--- src/rtl/crp16_alu_serial_addsub.sv ---
// CRP16 digit-serial add/sub unit: CHUNK bits per cycle over a WIDTH-bit word.
// Handles ADD/SUB/ADC/SBC with carry, overflow, zero and negative flags.
module crp16_alu_serial_addsub #(
    parameter int WIDTH = 16,
    parameter int CHUNK = 4
) (
    input  logic             clk,
    input  logic             reset,
    input  logic             start,
    input  logic [1:0]       op,
    input  logic [WIDTH-1:0] x,
    input  logic [WIDTH-1:0] y,
    input  logic             c_in,
    output logic             busy,
    output logic             done,
    output logic [WIDTH-1:0] r,
    output logic             c_out,
    output logic             v,
    output logic             z,
    output logic             n
);

    localparam int N  = WIDTH / CHUNK;
    localparam int KW = (N > 1) ? $clog2(N) : 1;
    localparam int CW = CHUNK + 1;
    localparam logic [KW-1:0] K_LAST = KW'(N - 1);

    typedef enum logic {IDLE, RUN} state_t;

    state_t           state_q, state_d;
    logic [KW-1:0]    k_q, k_d;
    logic [WIDTH-1:0] x_q, x_d;
    logic [WIDTH-1:0] y_q, y_d;
    logic [WIDTH-1:0] acc_q, acc_d;
    logic             cy_q, cy_d;
    logic [WIDTH-1:0] r_q, r_d;
    logic             c_out_q, c_out_d;
    logic             v_q, v_d;
    logic             z_q, z_d;
    logic             n_q, n_d;
    logic             done_q, done_d;

    logic [CHUNK:0]   sum;
    logic [WIDTH-1:0] res;
    logic             last;
    logic             take;

    always_comb begin
        sum = {1'b0, x_q[int'(k_q)*CHUNK +: CHUNK]}
            + {1'b0, y_q[int'(k_q)*CHUNK +: CHUNK]}
            + CW'(cy_q);
        res = acc_q;
        res[int'(k_q)*CHUNK +: CHUNK] = sum[CHUNK-1:0];
        last = (k_q == K_LAST);
        // The final-chunk edge may accept a new op, so held start runs every N cycles
        take = start && ((state_q == IDLE) || last);
    end

    always_comb begin
        state_d = state_q;
        k_d     = k_q;
        x_d     = x_q;
        y_d     = y_q;
        acc_d   = acc_q;
        cy_d    = cy_q;
        r_d     = r_q;
        c_out_d = c_out_q;
        v_d     = v_q;
        z_d     = z_q;
        n_d     = n_q;
        done_d  = 1'b0;

        unique case (state_q)
            IDLE: begin
            end
            RUN: begin
                acc_d = res;
                cy_d  = sum[CHUNK];
                k_d   = k_q + KW'(1);
                if (last) begin
                    state_d = IDLE;
                    k_d     = '0;
                    done_d  = 1'b1;
                    r_d     = res;
                    c_out_d = sum[CHUNK];
                    v_d     = (x_q[WIDTH-1] == y_q[WIDTH-1])
                           && (res[WIDTH-1] != x_q[WIDTH-1]);
                    z_d     = (res == '0);
                    n_d     = res[WIDTH-1];
                end
            end
        endcase

        if (take) begin
            state_d = RUN;
            k_d     = '0;
            x_d     = x;
            y_d     = op[0] ? ~y : y;
            cy_d    = op[1] ? c_in : op[0];
            acc_d   = '0;
        end
    end

    always_ff @(posedge clk) begin
        if (reset) begin
            state_q <= IDLE;
            k_q     <= '0;
            x_q     <= '0;
            y_q     <= '0;
            acc_q   <= '0;
            cy_q    <= 1'b0;
            r_q     <= '0;
            c_out_q <= 1'b0;
            v_q     <= 1'b0;
            z_q     <= 1'b0;
            n_q     <= 1'b0;
            done_q  <= 1'b0;
        end else begin
            state_q <= state_d;
            k_q     <= k_d;
            x_q     <= x_d;
            y_q     <= y_d;
            acc_q   <= acc_d;
            cy_q    <= cy_d;
            r_q     <= r_d;
            c_out_q <= c_out_d;
            v_q     <= v_d;
            z_q     <= z_d;
            n_q     <= n_d;
            done_q  <= done_d;
        end
    end

    assign busy  = (state_q == RUN);
    assign done  = done_q;
    assign r     = r_q;
    assign c_out = c_out_q;
    assign v     = v_q;
    assign z     = z_q;
    assign n     = n_q;

endmodule

--- config.mk ---
export PLATFORM = ihp-sg13g2
export DESIGN_NAME = crp16_alu_serial_addsub
export DESIGN_NICKNAME = d
export VERILOG_FILES = /design/src/rtl/crp16_alu_serial_addsub.sv
export SDC_FILE = /design/constraint.sdc
export NUM_CORES = 1
export LEC_CHECK = 0
export BUFFER_PORTS_ARGS = -buffer_cell sg13g2_buf_2
export CORE_UTILIZATION = 35
export DETAILED_ROUTE_END_ITERATION = 8
export PLACE_DENSITY_LB_ADDON = 0.3
export SLEW_MARGIN = 20
export SYNTH_ARGS = -nofsm -noshare
export SYNTH_HDL_FRONTEND = slang
export SYNTH_SLANG_ARGS = --single-unit
--- constraint.sdc ---
create_clock -name clk -period 2 [get_ports clk]
set_clock_uncertainty 0.05 [all_clocks]
set_input_delay 0 -clock clk [delete_from_list [all_inputs] [get_ports clk]]
set_output_delay 0 -clock clk [all_outputs]
set_load 0.01 [all_outputs]
==> results of run 1 <==
## state kept, by name, indices dropped and copies added (netlist names)
register	cells
r	16
x_q	16
y_q	16
acc_q	13
k_q	2
busy	1
c_out	1
cy_q	1
done	1
v	1
z	1
## critical path, cell delays in order (launching register included)
cell      delay, ns
dfrbpq_2       0.27
mux4_1         0.31
o21ai_1        0.21
a221oi_1       0.23
o21ai_1        0.20
nand4_1        0.19
a21o_1         0.15
a21oi_1        0.06
## what timing repair did
| action | 4_1_cts | 5_1_grt |
|---|---|---|
| hold buffers | 37 | 0 |
| hold endpoints to repair | 44 | 0 |
| endpoints found under the setup margin | 0 | 3 |
| gates resized for setup | 0 | 1 |
## power by group through the flow
stage	clock, mW	sequential, mW	combinational [mW]
final	1.02	1.96	0.330
after CTS	1.06	1.96	0.327
after detailed placement	0	1.98	0.281
after global routing	1.11	1.97	0.367
after floorplan	0	1.97	0.202
after global placement	0	1.98	0.277
## layer usage
metal	up-vias	part of all wire [%]	wire (µm)
Metal5	-	0	0
Metal4	0	1.2	172
Metal3	43	43	5915
Metal2	1475	56	7742
Metal1	1803	-	-
## synth_stat cells (all sizes together)
cell type   n  share of area (%)
tiehi       1               0.11
and2        7               0.94
dfrbpq     69                 50
mux4        8                4.5
nor3       21                2.8
nand3       6               0.81
or2         2               0.27
nand2      86                9.2
or3         1               0.19
nand4       3               0.48
a22oi       2               0.32
and3        3               0.56
xor2       17                3.7
nand2b     11                1.5
a21oi      48                6.5
or4         2               0.43
nor4        3               0.48
inv         5               0.40
nor2       60                6.5
buf        29                3.8
a21o        1               0.19
mux2        4                1.1
nand3b      1               0.19
nor2b       4               0.54
o21ai      16                2.2
xnor2       8                1.7
a221oi      3               0.65
## worst max path at each step
stage | endpoint | slack [ns] | cells past startpoint
floorplan | z | 0.39 | 8
global placement | v | 0.23 | 7
detailed placement | v | 0.14 | 7
CTS | v | 0.11 | 7
global route | v | 0.09 | 7
finish | v | 0.21 | 7
## metrics by stage
step                      total power [mW]  cells
after floorplan                      2.168    489
after global routing                 3.445    625
after detailed placement             2.261    560
final                                3.312    625
after global placement               2.257    560
after CTS                            3.345    625
## layout make-up
type	count	area (µm²)
fillers	1114	9930
flip-flops and latches	69	3382
clock buffers	17	391.9
tie cells	69	500.8
repair buffers	137	1441
clock inverters	11	59.88
multi-input cells	317	3079
inverters	5	27.22
## cell families after synthesis
| group | share of synthesized area [%] |
|---|---|
| other cells | 0.1076 |
| xor+xnor | 5.378 |
| flops | 50.09 |
| compound gates | 9.760 |
| mux | 5.593 |
| simple gates | 24.90 |
| buf+inv | 4.168 |
==> results_dict.tcl, run 1 <==
set metrics [dict create \
    use_metal2_pct 16.86 \
    rr_startpoint "k_q[0]" \
    ys.warnings.count 1 \
    wl_um 13830 \
    grt_use_metal4_pct 0 \
    rows 36 \
    grt_pass1_vias 3469 \
    p_leak_nw 668.1 \
    holdCritPathClass "input port to register" \
    grt-ovfl-total 0 \
    setup_violations 0 \
    seq_power_share_pct 59.2 \
    diodes 0 \
    drt_iter0_drc 157 \
    nWellTaps 0 \
    tightest_slew_ns 0.3674 \
    hpwl_um 10700 \
    r2r-end "v" \
    portBuffers 59 \
    die_h_um 173.9 \
    pwr-share-clk_pct 30.8 \
    min_to "cy_q" \
    startpoint "k_q[0]" \
    post-route-util_pct 47.21 \
    top_usage_layer "Metal2" \
    reg2reg_slack_ns 0.21 \
    grt_max_degree 17 \
    use_metal3_pct 9.961 \
    vias 3321 \
    crit_type "register to register" \
    ant_nets 0 \
    slew_viol_final 0 \
    post-place-ws_ns 0.1373 \
    syn_inst 421 \
    p_sw_share_pct 18.05 \
    power.density_nw_per_um2 373.0 \
    synthDistinctLibCells 29 \
    pwr-share-comb_pct 10.0 \
    postCtsSetupBuffers 0 \
    boundaryPins 60 \
    timing.slew.headroom_pct 85.35 \
    rr_worst_depth 7 \
    drc_errors 0 \
    intPower_mw 2.714 \
    ir_worst_vdd_mv 4.228 \
    layout-drive-gt1-share_pct 12.64 \
    p_switching_uw 597.7 \
    yosysSeqAreaShare_pct 50.09 \
    layout_commonest_cell "nand2_1" \
    start_util_pct 35.87 \
    core_um2 18810 \
    cts_tree "done" \
    arrival_ns 1.95 \
    grt_pass1_wl_um 22460 \
    die-area_um2 30220 \
    ys_ff_latch 69 \
    hp-start "c_in" \
    grt.total_usage_pct 6.505 \
    rsz0062_at_grt "no" \
    tns_ns 0 \
    cts-root-buf "buf_4" \
    final_nets 654 \
    cp-end-kind "register" \
    min_path_cells 6 \
    crit_fanout 8 \
    crit_required_ns 2.16 \
    whs_ns 0.01631 \
    clk_latency_ns 0.33 \
    dieWidth_um 173.9 \
    fin_crit_sh_pct 89.74 \
    final_cell_area_um2 8881 \
    synth_area_per_cell_um2 16.03 \
    start_kind "register" \
    final_cell_mix "86 x nand2_1, 69 x tiehi, 68 x dfrbpq_1, 61 x buf_2, 60 x nor2_1" \
    cts.sinks 69 \
    gp_congestion 0.5229 \
    drv_fanout 1 \
    max-cap-violations 0 \
    hold_viol_final 0 \
    firstDrtPassIters 4 \
    finalWorstSetupSlack_ns 0.2052 \
    area_growth_syn_to_layout_pct 31.62 \
    htree_levels 4 \
    violations "max-fanout violations" \
    fmax_mhz 557.2 \
    status "finished, violations left" \
    routed_via_density 5.314 \
    antenna_found_initial 0 \
    clkTransAtPathRegs_ns 0.04 \
    wl_per_cell_um 22.13 \
    clock_path_buffers 2 \
    numCtsBuffers 17 \
    syn_area_um2 6748 \
    dpl_cell_area_um2 7824 \
    fin_crit_ns 1.795 \
]
Power figures use the tool's default switching activity.
==> inputs of run 2 (changes only) <==
==> constraint.sdc (replaced) <==
create_clock -name clk -period 1.8 [get_ports clk]
set_clock_uncertainty 0.05 [all_clocks]
set_input_delay 0 -clock clk [delete_from_list [all_inputs] [get_ports clk]]
set_output_delay 0 -clock clk [all_outputs]
set_load 0.01 [all_outputs]
==> results_dict.tcl, run 2 (synthesis results as in run 1) <==
set metrics [dict create \
    instances_no_fill 628 \
    die-area_um2 30220 \
    max-cap-violations 0 \
    wl_um 13990 \
    antenna_found_initial 0 \
    clock_path_buffers 2 \
    hold_viol_final 0 \
    grt-ovfl-total 0 \
    boundaryPins 60 \
    clk_latency_ns 0.33 \
    area_growth_syn_to_layout_pct 32.35 \
    drv_fanout 1 \
    pwr-share-comb_pct 10.1 \
    start_kind "register" \
    power.density_nw_per_um2 413.5 \
    cts.sinks 69 \
    status "finished, violations left" \
    p_sw_share_pct 18.27 \
    grt_max_degree 17 \
    cp-end-kind "register" \
    slew_viol_final 0 \
    portBuffers 59 \
    final_nets 657 \
    crit_type "register to register" \
    cp_cell_sequence "buf_2, mux4_1, o21ai_1, a221oi_1, or3_1, nand4_1, a21o_1, a21oi_1" \
    ant_nets 0 \
    core_um2 18810 \
    crit_required_ns 1.96 \
    final_cell_mix "85 x nand2_1, 69 x tiehi, 68 x dfrbpq_1, 66 x buf_2, 60 x nor2_1" \
    p_switching_uw 674.7 \
    crit_fanout 6 \
    tns_ns 0 \
    grt_pass1_vias 3485 \
    seq_power_share_pct 58.9 \
    die_h_um 173.9 \
    fin_crit_sh_pct 97.38 \
    gp_congestion 0.5271 \
    firstDrtPassIters 4 \
    fin_crit_ns 1.753 \
    cts-root-buf "buf_4" \
    drc_errors 0 \
    timing.slew.headroom_pct 84.60 \
    rows 36 \
    intPower_mw 3.018 \
    pwr-share-clk_pct 31.0 \
    diodes 0 \
    wl_per_cell_um 22.28 \
    fill_cells 1122 \
    crit_path_max_incr_delay_ns 0.36 \
    holdCritPathClass "input port to register" \
    tightest_slew_ns 0.3861 \
    layout_commonest_cell "nand2_1" \
    vias 3342 \
    drt_iter0_drc 136 \
    dieWidth_um 173.9 \
    ir_worst_vdd_mv 6.618 \
    crit_path_top_delay_cell "a221oi_1" \
    p_leak_nw 661.6 \
    hpwl_um 10650 \
    grt_pass1_wl_um 22140 \
    cts_tree "done" \
    rsz0062_at_grt "yes" \
    htree_levels 4 \
    clkTransAtPathRegs_ns 0.04 \
    routed_via_density 5.322 \
    fmax_mhz 570.5 \
    setup_violations 0 \
    start_util_pct 35.87 \
    numCtsBuffers 17 \
    nWellTaps 0 \
    grt.total_usage_pct 6.424 \
    layout-drive-gt1-share_pct 14.17 \
    place_inst 560 \
    violations "max-fanout violations" \
    power.total_mw 3.693 \
    arrival_ns 1.91 \
]
[run 2: changes by cell type in the layout (fill, tap and decap cells not counted), sizes merged]
cell | previous run | this run
buf | 117 | 121
dlygate4sd3 | 37 | 36
[run 2: critical path: cells and delay by family, from the launching register on]
kind            cells  cell delay, ns
flops               1            0.18
compound gates      4            0.67
buf+inv             1            0.12
simple gates        2            0.36
mux                 1            0.26
[run 2: layout make-up]
type	count	area, µm²	share of cell area, %
Inverter	5	27.22	0.3048
Clock inverter	11	59.88	0.6705
Multi-Input combinational cell	317	3099	34.70
Tie cell	69	500.8	5.607
Clock buffer	17	391.9	4.388
Timing Repair Buffer	140	1470	16.46
Sequential cell	69	3382	37.87
[run 2: metrics by stage]
step | setup slack, ns | hold WS (ns) | instance area (µm²) | utilization, %
after floorplan | 0.1912 | 0.05576 | 7241 | -
after global placement | 0.1077 | 0.1238 | 7836 | 41.66
after detailed placement | 0.03714 | 0.1264 | 7836 | 41.66
after CTS | 0.01945 | 0.01696 | 8876 | 47.18
after global routing | -0.05377 | 0.09010 | 8930 | 47.47
final | 0.04709 | 0.02165 | 8930 | 47.47
[run 2: power groups by stage]
stage | registers, mW | logic (mW) | clock network [mW]
2_1_floorplan | 2.18 | 0.225 | 0
3_3_place_gp | 2.20 | 0.310 | 0
3_5_place_dp | 2.20 | 0.315 | 0
4_1_cts | 2.17 | 0.364 | 1.17
5_1_grt | 2.18 | 0.413 | 1.24
6_report | 2.17 | 0.374 | 1.14
[run 2: worst paths after layout]
check / cells past startpoint / endpoint / startpoint / slack (ns)
worst max register to register: 8 / v / k_q[0] / 0.05
worst min register to register: 2 / r[11] / r[11] / 0.25
worst max-delay path: 8 / v / k_q[0] / 0.05
worst min-delay path: 6 / cy_q / op[1] / 0.02
[run 2: timing repair]
action | 4_1_cts | 5_1_grt
resized for setup | 0 | 6
endpoints found under the setup margin | 0 | 12
setup buffers | 0 | 4
hold endpoints to repair | 45 | 0
hold buffers | 36 | 0
[run 2: layer usage]
metal | global-route usage, % | wire length, µm | vias up
Metal5 | 0 | 34 | -
Metal4 | 0.1941 | 404 | 3
Metal3 | 9.859 | 5982 | 59
Metal2 | 16.43 | 7572 | 1467
Metal1 | - | - | 1813
==> inputs of run 3 (changes only) <==
--- a/config.mk
+++ b/config.mk
@@ -7,6 +7,7 @@
 export LEC_CHECK = 0
 export BUFFER_PORTS_ARGS = -buffer_cell sg13g2_buf_2
 export CORE_UTILIZATION = 35
+export CTS_BUF_LIST = sg13g2_buf_16
 export DETAILED_ROUTE_END_ITERATION = 8
 export PLACE_DENSITY_LB_ADDON = 0.3
 export SLEW_MARGIN = 20
==> constraint.sdc (replaced) <==
create_clock -name clk -period 2 [get_ports clk]
set_clock_uncertainty 0.05 [all_clocks]
set_input_delay 0 -clock clk [delete_from_list [all_inputs] [get_ports clk]]
set_output_delay 0 -clock clk [all_outputs]
set_load 0.01 [all_outputs]
==> results_dict.tcl, run 3 (synthesis results as in run 1) <==
set metrics [dict create \
    fin_crit_sh_pct 90.58 \
    setup_violations 0 \
    crit_type "register to register" \
    grt_pass1_wl_um 22400 \
    wl_per_cell_um 22.29 \
    fmax_mhz 552.0 \
    cts.sinks 69 \
    grt-ovfl-total 0 \
    boundaryPins 60 \
    crit_fanout 8 \
    wl_um 13850 \
    hold_viol_final 0 \
    crit_top_cell "o21ai_1" \
    critical_path.top_delay_family "compound AO/OA/AOI/OAI gates" \
    core_um2 18810 \
    hpwl_um 10700 \
    final_nets 650 \
    die-area_um2 30220 \
    status "finished, violations left" \
    layout-drive-gt1-share_pct 12.72 \
    grt.total_usage_pct 6.508 \
    slew_viol_final 0 \
    tns_ns 0 \
    drc_errors 0 \
    htree_levels 4 \
    antenna_found_initial 0 \
    post-place-ws_ns 0.1373 \
    crit_required_ns 2.04 \
    final_cell_mix "86 x nand2_1, 69 x tiehi, 68 x dfrbpq_1, 61 x buf_2, 60 x nor2_1" \
    power.total_mw 4.037 \
    fill_cells 1082 \
    gp_congestion 0.5229 \
    critPathBufInv 0 \
    rows 36 \
    power.density_nw_per_um2 439.1 \
    holdCritPathClass "input port to register" \
    cts-root-buf "buf_16" \
    place_inst 560 \
    start_util_pct 35.87 \
    die_h_um 173.9 \
    clk_latency_ns 0.21 \
    area_growth_syn_to_layout_pct 36.27 \
    arrival_ns 1.85 \
    diodes 0 \
    clkTransAtPathRegs_ns 0.03 \
    p_leak_nw 660.0 \
    cp-end-kind "register" \
    numCtsBuffers 17 \
    post-route-util_pct 48.88 \
    cts_tree "done" \
    firstDrtPassIters 4 \
    ant_nets 0 \
    finalWorstSetupSlack_ns 0.1884 \
    violations "max-fanout violations" \
    cp_cell_sequence "mux4_1, o21ai_1, a221oi_1, o21ai_1, nand4_1, a21o_1, a21oi_1" \
    grt_pass1_vias 3472 \
    routed_via_density 5.317 \
    drv_fanout 1 \
    ir_worst_vdd_mv 4.780 \
    clock_path_buffers 2 \
    timing.slew.headroom_pct 85.41 \
    crit_path_max_incr_delay_ns 0.32 \
    max-cap-violations 0 \
    dieWidth_um 173.9 \
    nWellTaps 0 \
    crit_path_top_delay_cell "mux4_1" \
    tightest_slew_ns 0.3659 \
    vias 3302 \
    grt_max_degree 17 \
    layout_commonest_cell "nand2_1" \
    rsz0062_at_grt "no" \
    drt_iter0_drc 151 \
    postCtsSetupBuffers 0 \
    start_kind "register" \
    fin_crit_ns 1.812 \
    portBuffers 59 \
    instances_no_fill 621 \
]
==> run 3: area by class of cell <==
type	count	area (µm²)	area share, %
tie cells	69	500.8	5.446
inverters	5	27.22	0.2960
repair buffers	133	1375	14.96
flip-flops and latches	69	3382	36.78
clock buffers	17	771.1	8.386
multi-input cells	317	3079	33.48
clock inverters	11	59.88	0.6511
==> run 3: worst paths after layout <==
| check | from | end | slack [ns] | cells past startpoint |
|---|---|---|---|---|
| worst max-delay path | k_q[0] | v | 0.19 | 7 |
| worst min-delay path | op[0] | y_q[6] | 0.02 | 4 |
| worst max register to register | k_q[0] | v | 0.19 | 7 |
| worst min register to register | r[0] | r[0] | 0.24 | 2 |
==> run 3: metal layers <==
metal / track usage, % / wire, µm / part of all wire [%]
Metal5: 0 / 0 / 0
Metal4: 0 / 194 / 1.4
Metal3: 9.893 / 5943 / 43
Metal2: 16.96 / 7706 / 56
==> run 3: power by group <==
part / internal [mW] / switching, mW
registers: 1.94 / 0.0293
clock network: 1.24 / 0.506
logic: 0.158 / 0.167
==> run 3: what timing repair did <==
item	in CTS	in global routing
resized for setup	0	1
endpoints found under the hold margin	37	0
setup endpoints to repair	0	5
hold buffers	33	0
==> run 3: through the flow <==
stage / hold WS [ns] / instance area (µm²)
CTS: 0.0007805 / 9194
global placement: 0.1224 / 7824
detailed placement: 0.1286 / 7824
floorplan: 0.05576 / 7241
finish: 0.01641 / 9195
global route: 0.007151 / 9195
==> run 3: worst register-to-register path: cells and delay by family, from the launching register on <==
kind             cells  stage delay, ns
AND/OR/NAND/NOR      1            0.20
flip-flops           1            0.27
multiplexers         1            0.32
AO/OA/AOI/OAI        5            0.85
